### config.mk
export PLATFORM = asap7
export DESIGN_NAME = multicycle_ctrl
export DESIGN_NICKNAME = d
export VERILOG_FILES = /design/src/rtl/riscv_pkg.sv /design/src/rtl/ctrl_decode.sv /design/src/rtl/multicycle_ctrl.sv
export SDC_FILE = /design/constraint.sdc
export NUM_CORES = 1
export LEC_CHECK = 0
export BUFFER_PORTS_ARGS = -buffer_cell BUFx2_ASAP7_75t_R
export CORE_UTILIZATION = 45
export CORNER = TC
export CTS_CLUSTER_SIZE = 25
export DETAILED_ROUTE_END_ITERATION = 10
export PLACE_DENSITY = 0.81
export SYNTH_ARGS = -nofsm -noshare
export SYNTH_HDL_FRONTEND = slang
export SYNTH_SLANG_ARGS = --single-unit
### constraint.sdc
# times in ps, capacitances in fF
create_clock -name clk -period 460 [get_ports clk]
set_input_delay 23 -clock clk [delete_from_list [all_inputs] [get_ports clk]]
set_output_delay 23 -clock clk [all_outputs]
set_load 0.5 [all_outputs]
### src/rtl/riscv_pkg.sv
// Shared encodings for the multi-cycle RV32I control path: opcodes, FSM states,
// datapath mux selects and the one-hot instruction class produced by ctrl_decode.
package riscv_pkg;

  // Major opcodes (IR[6:0]) understood by the control FSM
  localparam logic [6:0] OP     = 7'b0110011;
  localparam logic [6:0] OP_IMM = 7'b0010011;
  localparam logic [6:0] LOAD   = 7'b0000011;
  localparam logic [6:0] STORE  = 7'b0100011;
  localparam logic [6:0] BRANCH = 7'b1100011;
  localparam logic [6:0] JAL    = 7'b1101111;
  localparam logic [6:0] JALR   = 7'b1100111;
  localparam logic [6:0] LUI    = 7'b0110111;
  localparam logic [6:0] AUIPC  = 7'b0010111;

  typedef enum logic [2:0] {
    FETCH  = 3'd0,
    DECODE = 3'd1,
    EXEC   = 3'd2,
    MEM    = 3'd3,
    WB     = 3'd4,
    TRAP   = 3'd5
  } state_t;

  localparam logic [1:0] ALU_ADD    = 2'b00;
  localparam logic [1:0] ALU_BRANCH = 2'b01;
  localparam logic [1:0] ALU_FUNCT  = 2'b10;

  localparam logic [1:0] PC_ALU    = 2'b00;
  localparam logic [1:0] PC_ALUOUT = 2'b01;

  localparam logic [1:0] SRCA_PC     = 2'b00;
  localparam logic [1:0] SRCA_OLD_PC = 2'b01;
  localparam logic [1:0] SRCA_RS1    = 2'b10;

  localparam logic [1:0] SRCB_RS2  = 2'b00;
  localparam logic [1:0] SRCB_IMM  = 2'b01;
  localparam logic [1:0] SRCB_FOUR = 2'b10;

  localparam logic [1:0] WB_ALUOUT = 2'b00;
  localparam logic [1:0] WB_MEM    = 2'b01;
  localparam logic [1:0] WB_LINK   = 2'b10;
  localparam logic [1:0] WB_IMM    = 2'b11;

  // Exactly one field is set for a supported opcode, none for an illegal one
  typedef struct packed {
    logic op;
    logic op_imm;
    logic load;
    logic store;
    logic branch;
    logic jal;
    logic jalr;
    logic lui;
    logic auipc;
  } inst_class_t;

endpackage

### src/rtl/ctrl_decode.sv
// Combinational opcode classifier: one-hot instruction class plus an illegal flag.
module ctrl_decode
  import riscv_pkg::*;
(
  input  logic [6:0]  opcode_i,
  output inst_class_t cls_o,
  output logic        illegal_o
);

  // Map the major opcode onto its class; anything unrecognised is illegal
  always_comb begin
    cls_o     = '0;
    illegal_o = 1'b0;
    case (opcode_i)
      OP:      cls_o.op     = 1'b1;
      OP_IMM:  cls_o.op_imm = 1'b1;
      LOAD:    cls_o.load   = 1'b1;
      STORE:   cls_o.store  = 1'b1;
      BRANCH:  cls_o.branch = 1'b1;
      JAL:     cls_o.jal    = 1'b1;
      JALR:    cls_o.jalr   = 1'b1;
      LUI:     cls_o.lui    = 1'b1;
      AUIPC:   cls_o.auipc  = 1'b1;
      default: illegal_o    = 1'b1;
    endcase
  end

endmodule

### src/rtl/multicycle_ctrl.sv
// Main control FSM of the multi-cycle RV32I core (FETCH/DECODE/EXEC/MEM/WB/TRAP).
// Outputs are decoded from the state register, the instruction class and the
// handshake inputs, and are all forced low while reset is high.
// Optional: define CTRL_PERF_CNT_EN to add cycle_cnt / instret_cnt counters.
module multicycle_ctrl
  import riscv_pkg::*;
#(
  parameter int unsigned MEM_TIMEOUT = 0
) (
  input  logic       clk,
  input  logic       reset,
  input  logic [6:0] opcode,
  input  logic [2:0] funct3,
  input  logic [6:0] funct7,
  input  logic       branch_taken,
  input  logic       mem_ready,
  output logic       mem_req,
  output logic       mem_we,
  output logic       mem_addr_sel,
  output logic       ir_we,
  output logic       pc_we,
  output logic [1:0] pc_sel,
  output logic [1:0] alu_src_a,
  output logic [1:0] alu_src_b,
  output logic [1:0] alu_op,
  output logic       reg_we,
  output logic [1:0] wb_sel,
  output logic       illegal_inst,
  output logic       mem_fault
`ifdef CTRL_PERF_CNT_EN
  ,
  output logic [31:0] cycle_cnt,
  output logic [31:0] instret_cnt
`endif
);

  state_t      state_q, state_d;
  logic [31:0] wd_q, wd_d;
  logic        illegal_q, illegal_d;
  logic        fault_q, fault_d;
  inst_class_t cls_s;
  logic        bad_op_s;
  logic        wd_expire_s;
  logic        mem_req_s, mem_we_s, addr_sel_s, ir_we_s, pc_we_s, reg_we_s;
  logic [1:0]  pc_sel_s, src_a_s, src_b_s, alu_op_s, wb_sel_s;

  // funct fields go straight to the ALU decoder; the FSM never looks at them
  logic unused_funct_s;
  assign unused_funct_s = ^{funct3, funct7};

  ctrl_decode u_decode (
    .opcode_i  (opcode),
    .cls_o     (cls_s),
    .illegal_o (bad_op_s)
  );

  // Last waiting cycle before the memory watchdog fires (never when disabled)
  assign wd_expire_s = (MEM_TIMEOUT != 0) && (wd_q == (MEM_TIMEOUT - 32'd1));

  // Next-state, watchdog and datapath control decode
  always_comb begin
    state_d    = state_q;
    wd_d       = wd_q;
    illegal_d  = illegal_q;
    fault_d    = fault_q;
    mem_req_s  = 1'b0;
    mem_we_s   = 1'b0;
    addr_sel_s = 1'b0;
    ir_we_s    = 1'b0;
    pc_we_s    = 1'b0;
    reg_we_s   = 1'b0;
    pc_sel_s   = PC_ALU;
    src_a_s    = SRCA_PC;
    src_b_s    = SRCB_RS2;
    alu_op_s   = ALU_ADD;
    wb_sel_s   = WB_ALUOUT;
    case (state_q)
      FETCH: begin
        mem_req_s = 1'b1;
        src_b_s   = SRCB_FOUR;
        if (mem_ready) begin
          ir_we_s = 1'b1;
          pc_we_s = 1'b1;
          state_d = DECODE;
        end else if (wd_expire_s) begin
          fault_d = 1'b1;
          state_d = TRAP;
        end else begin
          wd_d = wd_q + 32'd1;
        end
      end
      DECODE: begin
        src_a_s = SRCA_OLD_PC;
        src_b_s = SRCB_IMM;
        if (bad_op_s) begin
          illegal_d = 1'b1;
          state_d   = TRAP;
        end else begin
          state_d = EXEC;
        end
      end
      EXEC: begin
        if (cls_s.op) begin
          src_a_s  = SRCA_RS1;
          alu_op_s = ALU_FUNCT;
          state_d  = WB;
        end else if (cls_s.op_imm) begin
          src_a_s  = SRCA_RS1;
          src_b_s  = SRCB_IMM;
          alu_op_s = ALU_FUNCT;
          state_d  = WB;
        end else if (cls_s.load || cls_s.store) begin
          src_a_s = SRCA_RS1;
          src_b_s = SRCB_IMM;
          state_d = MEM;
        end else if (cls_s.branch) begin
          src_a_s  = SRCA_RS1;
          alu_op_s = ALU_BRANCH;
          if (branch_taken) begin
            pc_we_s  = 1'b1;
            pc_sel_s = PC_ALUOUT;
          end else begin
            pc_we_s = 1'b0;
          end
          state_d = FETCH;
        end else if (cls_s.jal) begin
          pc_we_s  = 1'b1;
          pc_sel_s = PC_ALUOUT;
          state_d  = WB;
        end else if (cls_s.jalr) begin
          src_a_s = SRCA_RS1;
          src_b_s = SRCB_IMM;
          pc_we_s = 1'b1;
          state_d = WB;
        end else if (cls_s.lui) begin
          state_d = WB;
        end else if (cls_s.auipc) begin
          src_a_s = SRCA_OLD_PC;
          src_b_s = SRCB_IMM;
          state_d = WB;
        end else begin
          // IR is stable from DECODE on, so this only catches corruption
          illegal_d = 1'b1;
          state_d   = TRAP;
        end
      end
      MEM: begin
        mem_req_s  = 1'b1;
        addr_sel_s = 1'b1;
        mem_we_s   = cls_s.store;
        if (mem_ready) begin
          state_d = cls_s.store ? FETCH : WB;
        end else if (wd_expire_s) begin
          fault_d = 1'b1;
          state_d = TRAP;
        end else begin
          wd_d = wd_q + 32'd1;
        end
      end
      WB: begin
        reg_we_s = 1'b1;
        if (cls_s.load) begin
          wb_sel_s = WB_MEM;
        end else if (cls_s.jal || cls_s.jalr) begin
          wb_sel_s = WB_LINK;
        end else if (cls_s.lui) begin
          wb_sel_s = WB_IMM;
        end else begin
          wb_sel_s = WB_ALUOUT;
        end
        state_d = FETCH;
      end
      TRAP: begin
        state_d = TRAP;
      end
      default: begin
        state_d = FETCH;
      end
    endcase
    // Every state change starts a fresh watchdog window
    if (state_d != state_q) begin
      wd_d = '0;
    end else begin
      wd_d = wd_d;
    end
  end

  // FSM state, watchdog counter and sticky fault flags
  always_ff @(posedge clk) begin
    if (reset) begin
      state_q   <= FETCH;
      wd_q      <= '0;
      illegal_q <= 1'b0;
      fault_q   <= 1'b0;
    end else begin
      state_q   <= state_d;
      wd_q      <= wd_d;
      illegal_q <= illegal_d;
      fault_q   <= fault_d;
    end
  end

  assign mem_req      = mem_req_s & ~reset;
  assign mem_we       = mem_we_s & ~reset;
  assign mem_addr_sel = addr_sel_s & ~reset;
  assign ir_we        = ir_we_s & ~reset;
  assign pc_we        = pc_we_s & ~reset;
  assign reg_we       = reg_we_s & ~reset;
  assign pc_sel       = reset ? 2'b00 : pc_sel_s;
  assign alu_src_a    = reset ? 2'b00 : src_a_s;
  assign alu_src_b    = reset ? 2'b00 : src_b_s;
  assign alu_op       = reset ? 2'b00 : alu_op_s;
  assign wb_sel       = reset ? 2'b00 : wb_sel_s;
  assign illegal_inst = illegal_q & ~reset;
  assign mem_fault    = fault_q & ~reset;

`ifdef CTRL_PERF_CNT_EN
  logic [31:0] cycle_q, instret_q;

  // Free-running cycle count and retire count (entry into FETCH after work)
  always_ff @(posedge clk) begin
    if (reset) begin
      cycle_q   <= 32'd0;
      instret_q <= 32'd0;
    end else begin
      cycle_q <= cycle_q + 32'd1;
      if ((state_d == FETCH) && (state_q inside {EXEC, MEM, WB})) begin
        instret_q <= instret_q + 32'd1;
      end else begin
        instret_q <= instret_q;
      end
    end
  end

  assign cycle_cnt   = reset ? 32'd0 : cycle_q;
  assign instret_cnt = reset ? 32'd0 : instret_q;
`endif

endmodule

==> flow_summary.yaml, run 1 <==
setup_path:
  timing.rr.end: "state_q[0]"
  path_max_fanout: 10
  crit_chain: "AND2x2, AND3x1, AO32x1, AO21x1, BUFx2"
  critPathArrivalTime_ps: 270
  cp_top_family: "flip-flops"
  reg2reg_from: "state_q[1]"
  worst_path_max_delay_cell: "DFFHQNx1"
  r2r_slack_ps: 226
  cp.required_ps: 437
  crit_path_end_kind: "output port"
  rr_worst_depth: 5
  crit_type: "reg2out"
  cp-start-kind: "flip-flop"
  critical_path_buf_inv_count: 1
  max_stage_delay_ps: 79
run:
  max_cap_violations: 0
timing:
  finalCritPeriodShare: 0.638
  slew_headroom: 0.750
  min_period_ps: 293
  finalMaxSlewViolations: 0
  timing.fmax_mhz: 3410
  hold_violations: 0
  worst_slew_pin_slew_ps: 79.9
  fin_skew_ps: 1.80
  rsz0062_at_grt: "false"
  fin_tns_setup_ps: 0
  report.final.setup_viol: 0
die:
  row_count: 15
  dieWidth_um: 6.34
  dieHeight_um: 6.34
  core_um2: 17.3
  num_io_pins: 39
  dieArea_um2: 40.2
  start_util: 0.490
global_routing:
  grt_pass1_wl_um: 315
  grt_max_degree: 11
  grt_usage: 0.0581
  grt.overflow.total: 0
  grt_pass1_vias: 785
pwr:
  power.density_mw_per_mm2: 3590
  power.leakage_nw: 9.99
  ir_drop_mv: 1.01
detailed_routing:
  antenna_left: 0
  drtPass1Iterations: 2
  wl_um: 190
  viasPerCell: 6.45
  m4_length_um: 22
  route.m3.wl_um: 90
  drt_iter0_markers: 30
  wl_per_cell_um: 1.41
  drc: 0
  drt-m2-wl_um: 62
  vias: 871
hold_path:
  hp-class: "in2reg"
  min_path_cells: 2
  min-delay-start: "reset"
  hold_path_end: "illegal_q"
cts:
  clk_pin_slew_worst_paths_ps: 10
  insertion_delay_ps: 35
  cts_tree: "done"
  cts.path.max_buffers: 2
  ctsResizeCount: 0
  cts_buffers: 3
  cts.sinks: 4
  postCtsSetupBuffers: 0
  cts-root-buf: "BUFx2"
  h-tree-depth: 1
  cts_hold_buf: 0
layout:
  areaGrowthSynthToFinish_pct: 30.5
  final_cell_mix: "29 x BUFx2, 9 x AND3x1, 7 x INVx1, 7 x AND2x2"
  nets: 128
  drive_gt1_frac: 0.457
  final_util: 0.640
  antenna_cells: 0
  layout_commonest_cell: "BUFx2"
place:
  portBuffers: 26
  hpwl_um: 161
  gp_congestion: 0.496
status:
  status: "completed"
logic_synthesis:
  syn_avg_cell_area_um2: 0.105
  syn-instance-count: 81
  ys_seq_area_frac: 0.138
  ys_types: 26
  yosys_warnings: 1
  yosysTopAreaCellShare: 0.138
  yosys_register_bits: 4
  synth_area_leader_cell: "DFFHQNx1"
  synth_area_leaders: "DFFHQNx1 14%, AND3x1 9.3%, AND2x2 7.2%"
  synth_area_um2: 8.47
[cell usage after synthesis (all sizes together)]
master	instances
NAND2	5
OA221	1
OAI21	1
INV	9
AOI21	2
BUF	6
AND4	3
AND5	4
TIELO	1
AO32	5
AO22	1
OR4	3
DFFHQN	4
AND2	8
OA21	6
OAI22	1
AO21	6
AND3	9
OR3	1
OR5	1
NOR2	4
[final cells by class]
| class | count | area, µm² |
|---|---|---|
| well taps | 30 | 0.875 |
| flip-flops and latches | 4 | 1.17 |
| inverters | 9 | 0.423 |
| clock buffers | 3 | 0.219 |
| fillers | 112 | 6.23 |
| multi-input cells | 61 | 6.39 |
| repair buffers | 26 | 1.90 |
| tie cells | 2 | 0.0875 |
[worst register-to-register path: stages, from the launching register on]
cell and delay [ps]:
DFFHQNx1 69, INVx1 32, NAND2x1 18, OR5x1 51, OA221x2 40, AOI21x1 12
[metrics by stage]
stage | power, W | instances | hold slack [ps] | area [µm²] | setup slack (ps)
after floorplan | 0.0000245 | 82 | 17.9 | 8.51 | 233
after global placement | 0.0000290 | 132 | 44.4 | 10.8 | 206
after detailed placement | 0.0000291 | 132 | 45.0 | 10.8 | 206
after CTS | 0.0000395 | 135 | 7.58 | 11.1 | 169
after global routing | 0.0000412 | 135 | 6.96 | 11.1 | 158
final | 0.0000397 | 135 | 7.01 | 11.1 | 167
[report_power, final]
part | internal [W] | leakage (nW) | switching, W
Sequential | 0.0000119 | 0.895 | 0.00000178
Combinational | 0.00000757 | 8.89 | 0.00000764
Clock | 0.00000655 | 0.205 | 0.00000422
Total | 0.0000260 | 9.99 | 0.0000136
[registers in the layout, summed over array words and instances, names as in the netlist]
| name | flops |
|---|---|
| illegal_q | 1 |
| state_q | 3 |
[per-layer routing]
layer  vias up  part of all wire  track usage
M1         347                 -            -
M2         432              0.33        0.113
M3          71              0.47        0.120
M4          21              0.12       0.0206
M5           0             0.068       0.0295
M6           0                 0            0
M7           -                 0            0
[logic make-up (layout without fill, tap and decap cells)]
| logic type | count (synthesis) | count (layout) | synth area share |
|---|---|---|---|
| AND/OR/NAND/NOR | 38 | 38 | 0.449 |
| other | 1 | 2 | 0.00516 |
| buffers and inverters | 15 | 38 | 0.103 |
| flip-flops | 4 | 4 | 0.138 |
| AO/OA/AOI/OAI | 23 | 23 | 0.305 |
[how the worst max path moves through the flow]
stage	from	to	slack, ps	cells after the start
detailed placement	state_q[2]	alu_src_b[0]	206	5
CTS	state_q[2]	alu_src_b[0]	169	5
finish	state_q[2]	alu_src_b[0]	167	5
global route	state_q[2]	alu_src_b[0]	158	5
global placement	state_q[2]	alu_src_b[0]	206	5
floorplan	state_q[1]	state_q[0]	233	5
No activity file was read; power rests on OpenSTA's default activity.
==> run 2: changes to the inputs <==
CORE_UTILIZATION = 40   (was 45)
PLACE_DENSITY = 0.76   (was 0.81)
clock period = 260 ps   (was 460 ps; I/O delays follow)
==> run 2 against run 1 <==
Against the previous run:
- via count rose by 2.9%
- worst setup slack got worse by 160 ps
- register-to-register slack got worse by 180 ps
- flip-flop and latch count did not move
==> flow_summary.yaml, run 2 (synthesized netlist as in run 1, its figures left out) <==
global_routing:
  grt.overflow.total: 0
  grt_pass1_wl_um: 338
  grt_max_degree: 9
  grt_pass1_vias: 835
  grt_usage: 0.0593
setup_path:
  path_max_fanout: 8
  max_stage_delay_ps: 76
  r2r_slack_ps: 45
  setup.worst_path.start: "state_q[0]"
  crit_type: "reg2out"
  endpoint: "alu_src_b[0]"
  worst_path_max_delay_cell: "DFFHQNx2"
  critPathArrivalTime_ps: 239
  cp-start-kind: "flip-flop"
  rr_worst_depth: 5
  crit_path_end_kind: "output port"
  cp.required_ps: 247
  crit_chain: "INVx1, AND3x1, AO32x1, AO21x1, BUFx2"
  timing.rr.end: "state_q[1]"
  reg2reg_from: "state_q[0]"
detailed_routing:
  drc: 0
  wl_um: 209
  drt_iter0_markers: 25
  vias: 896
  viasPerCell: 6.35
  antenna_left: 0
  wl_per_cell_um: 1.48
  drtPass1Iterations: 2
place:
  portBuffers: 26
  gp_congestion: 0.489
  hpwl_um: 177
die:
  dieWidth_um: 6.60
  core_um2: 19.6
  row_count: 16
  start_util: 0.432
  num_io_pins: 39
  dieHeight_um: 6.60
  dieArea_um2: 43.6
cts:
  cts.path.max_buffers: 2
  cts_tree: "done"
  insertion_delay_ps: 34
  cts.sinks: 4
  cts-root-buf: "BUFx2"
  h-tree-depth: 1
  cts_buffers: 3
  clk_pin_slew_worst_paths_ps: 11
timing:
  min_period_ps: 252
  hold_violations: 0
  slew_headroom: 0.848
  finalCritPeriodShare: 0.971
  finalMaxSlewViolations: 0
  timing.fmax_mhz: 3960
  rsz0062_at_grt: "false"
  fin_tns_setup_ps: 0
  report.final.setup_viol: 0
  worst_slew_pin_slew_ps: 48.7
  fin_skew_ps: 2.19
  holdWs_ps: 13.9
layout:
  layout_commonest_cell: "BUFx2"
  largest_reg_flops: 3
  final_cell_mix: "30 x BUFx2, 9 x AND3x1, 7 x INVx1, 7 x AND2x2"
  drive_gt1_frac: 0.486
  regArea_um2: 1.18
  fillerInstances: 126
  reg.largest.list: "state_q: 3 flops, illegal_q: 1 flops"
  nets: 132
  top_register: "state_q"
  multi_input_area_um2: 6.39
  antenna_cells: 0
  areaGrowthSynthToFinish_pct: 35.3
hold_path:
  hp-class: "in2reg"
pwr:
  ir_drop_mv: 2.57
  power.density_mw_per_mm2: 6230
  power.leakage_nw: 10.7
status:
  status: "completed"
run:
  max_cap_violations: 0
run 2: cell types whose count changed in the layout (fill, tap and decap cells not counted), sizes merged:
| cell | previous run | this run |
|---|---|---|
| BUF | 29 | 33 |
run 2: worst min path at each step:
| stage | from | to | slack [ps] | depth (start not counted) |
|---|---|---|---|---|
| after global routing | reset | illegal_q | 14 | 3 |
| after detailed placement | reset | illegal_q | 35 | 2 |
| final | reset | illegal_q | 14 | 3 |
| after floorplan | reset | illegal_q | 8 | 1 |
| after global placement | reset | illegal_q | 35 | 2 |
| after CTS | reset | illegal_q | 14 | 3 |
run 2: through the flow:
stage	worst slack [ps]	power (W)	utilization	instances	area [µm²]
3_5_place_dp	37.9	0.0000522	0.569	137	11.2
4_1_cts	6.02	0.0000711	0.584	141	11.4
6_report	7.62	0.0000714	0.585	141	11.5
5_1_grt	1.70	0.0000741	0.585	141	11.5
3_3_place_gp	39.0	0.0000518	0.569	137	11.2
2_1_floorplan	32.9	0.0000433	-	82	8.51
run 2: layout make-up:
type | instances | share of cell area
clock buffer | 3 | 0.0191
tie | 2 | 0.00763
timing repair buffer | 30 | 0.195
tap | 32 | 0.0814
inverter | 9 | 0.0369
sequential | 4 | 0.103
multi-input combinational | 61 | 0.557
run 2: worst max-delay path: cells and delay by family, from the launching register on:
kind	cells	cell delay, ps
flops	1	76
compound gates	2	52
buf+inv	2	40
simple gates	1	36
run 2: power breakdown:
part	switching, W	internal [W]
Sequential	0.00000267	0.0000212
Combinational	0.0000145	0.0000140
Clock	0.00000736	0.0000116
run 2: metal layers:
layer	wire length, µm	vias to the layer above	GRT usage
M4	23	18	0.0225
M6	0	0	0
M3	107	72	0.118
M1	-	355	-
M7	0	-	0
M5	8	0	0.0191
M2	70	451	0.128
run 2: timing repair:
action | 4_1_cts | 5_1_grt
gates resized for setup | 0 | 1
endpoints found under the hold margin | 1 | 0
setup endpoints to repair | 0 | 1
setup buffers | 0 | 0
hold buffers | 1 | 0
==> run 3: changes to the inputs <==
ABC_AREA = 1   (was not set)
CORE_UTILIZATION = 43   (was 40)
PLACE_DENSITY = 0.77   (was 0.76)
==> run 3 against run 2 <==
Against the previous run:
- power increased by 16%
- sequential power about the same
- cell area increased by 20%
==> flow_summary.yaml, run 3 <==
place:
  gp_congestion: 0.471
  portBuffers: 26
  dp_slack_ps: 25.8
  hpwl_um: 182
setup_path:
  crit_chain: "INVx2, OR3x2, NOR2x2, AND2x4, INVx2, NAND2x2, BUFx2"
  crit_type: "reg2out"
  cp.required_ps: 247
  cp_top_family: "simple AND/OR/NAND/NOR gates"
  worst_path_max_delay_cell: "DFFHQNx1"
  cp-start-kind: "flip-flop"
  cpMostUsedCell: "INVx2"
  critPathArrivalTime_ps: 239
  max_stage_delay_ps: 64
  path_max_fanout: 4
  critical_path_buf_inv_count: 3
  crit_path_end_kind: "output port"
pwr:
  clkPwrFrac: 0.236
  p_seq_frac: 0.292
  switching_share: 0.393
  ir_drop_mv: 3.72
  power.density_mw_per_mm2: 5990
  p_sw_w: 0.0000325
  power.leakage_nw: 12.5
  combPwrFrac: 0.472
  internal-power_w: 0.0000500
status:
  status: "completed"
die:
  core_um2: 22.3
  dieArea_um2: 47.9
  start_util: 0.467
  dieHeight_um: 6.92
  dieWidth_um: 6.92
  num_io_pins: 39
  row_count: 17
detailed_routing:
  drt_iter0_markers: 23
  antenna_left: 0
  m4_length_um: 11
  vias: 865
  wl_per_cell_um: 1.27
  drtPass1Iterations: 2
  viasPerCell: 5.37
  wl_um: 205
  route.m3.wl_um: 100
  drt-m2-wl_um: 81
  drc: 0
timing:
  finalCritPeriodShare: 0.970
  finalMaxSlewViolations: 0
  report.final.setup_viol: 0
  fin_skew_ps: 1.50
  timing.fmax_mhz: 3970
  finalWorstSetupSlack_ps: 7.90
  min_period_ps: 252
  slew_headroom: 0.839
  hold_violations: 0
  worst_slew_pin_slew_ps: 51.6
layout:
  top_register: "state_q"
  final_util: 0.617
  final_cell_mix: "29 x BUFx2, 14 x INVx1, 10 x NAND2x1"
  reg.largest.list: "state_q: 3 flops, illegal_q: 1 flops"
  drive_gt1_frac: 0.504
  layout_commonest_cell: "BUFx2"
  antenna_cells: 0
  areaGrowthSynthToFinish_pct: 32.0
  largest_reg_flops: 3
  nets: 150
cts:
  cts_hold_buf: 0
  cts-root-buf: "BUFx2"
  clk_pin_slew_worst_paths_ps: 11
  insertion_delay_ps: 35
  cts_buffers: 3
  cts.sinks: 4
  cts.path.max_buffers: 2
  cts_tree: "done"
  h-tree-depth: 1
logic_synthesis:
  yosys_warnings: 1
  synth_ff_type: "DFFHQNx1"
  ys_seq_area_frac: 0.112
  ys_types: 27
  yosysTopAreaCellShare: 0.112
  yosysMostFrequentCell: "INVx1"
  synth_area_leaders: "DFFHQNx1 11%, AOI21x1 9.0%, NAND2x1 8.4%"
  syn-instance-count: 98
  synth_top_cells_by_count: "15 x INVx1, 10 x NAND2x1, 8 x AOI21x1, 7 x NOR2x1"
  yosys_register_bits: 4
  synth_area_leader_cell: "DFFHQNx1"
  syn_avg_cell_area_um2: 0.106
  synthArstFlopShare: 0
  synth_area_um2: 10.4
global_routing:
  grt_max_degree: 9
  grt_pass1_wl_um: 346
  grt_usage: 0.0537
  grt_pass1_vias: 849
  grt.overflow.total: 0
hold_path:
  hp-class: "in2reg"
run:
  max_cap_violations: 0
## run 3: worst paths after layout
check,start,to,slack (ps),depth (start not counted)
worst max-delay path,state_q[1],pc_we,8,7
worst min-delay path,reset,state_q[1],9,2
worst max register to register,state_q[1],state_q[0],44,7
worst min register to register,illegal_q,illegal_q,70,2
## run 3: area by class of cell
cell class | instances | area (µm²)
sequential | 4 | 1.18
inverter | 21 | 1.09
tie | 2 | 0.0875
timing repair buffer | 28 | 2.07
fill | 139 | 8.54
multi-input combinational | 69 | 8.12
tap | 34 | 0.991
clock buffer | 3 | 0.219
## run 3: metrics by stage
stage | hold WS [ps] | setup TNS, ps | area (µm²) | total power (W) | instances
finish | 8.65 | 0 | 13.8 | 0.0000825 | 161
global route | 7.58 | -2.23 | 13.8 | 0.0000860 | 161
CTS | 7.23 | 0 | 13.5 | 0.0000809 | 160
detailed placement | 43.5 | 0 | 13.1 | 0.0000614 | 156
global placement | 42.6 | 0 | 13.1 | 0.0000608 | 156
floorplan | 28.3 | 0 | 10.5 | 0.0000517 | 99
## run 3: what timing repair did
item | in CTS | in global routing
pin swaps | 0 | 1
resized for setup | 1 | 5
endpoints found under the setup margin | 3 | 3
setup buffers | 1 | 1
hold endpoints to repair | 0 | 0
## run 3: power by group through the flow
| stage | combinational [W] | sequential, W | clock (W) |
|---|---|---|---|
| 2_1_floorplan | 0.0000279 | 0.0000238 | 0 |
| 3_3_place_gp | 0.0000368 | 0.0000240 | 0 |
| 3_5_place_dp | 0.0000374 | 0.0000240 | 0 |
| 4_1_cts | 0.0000376 | 0.0000236 | 0.0000197 |
| 5_1_grt | 0.0000410 | 0.0000242 | 0.0000208 |
| 6_report | 0.0000390 | 0.0000241 | 0.0000195 |
## run 3: logic make-up after synthesis
kind of cell           after synthesis  synth area share
flip-flops                           4             0.112
buffers and inverters               24             0.126
AO/OA/AOI/OAI                       21             0.217
AND/OR/NAND/NOR                     48             0.541
other                                1           0.00420
## run 3: routing by layer
layer  vias to the layer above  global-route usage  share of wire
M1                         360                   -              -
M2                         438               0.126           0.40
M3                          49               0.103           0.49
M4                          18             0.00858          0.054
M5                           0              0.0236          0.059
M6                           0                   0              0
M7                           -                   0              0
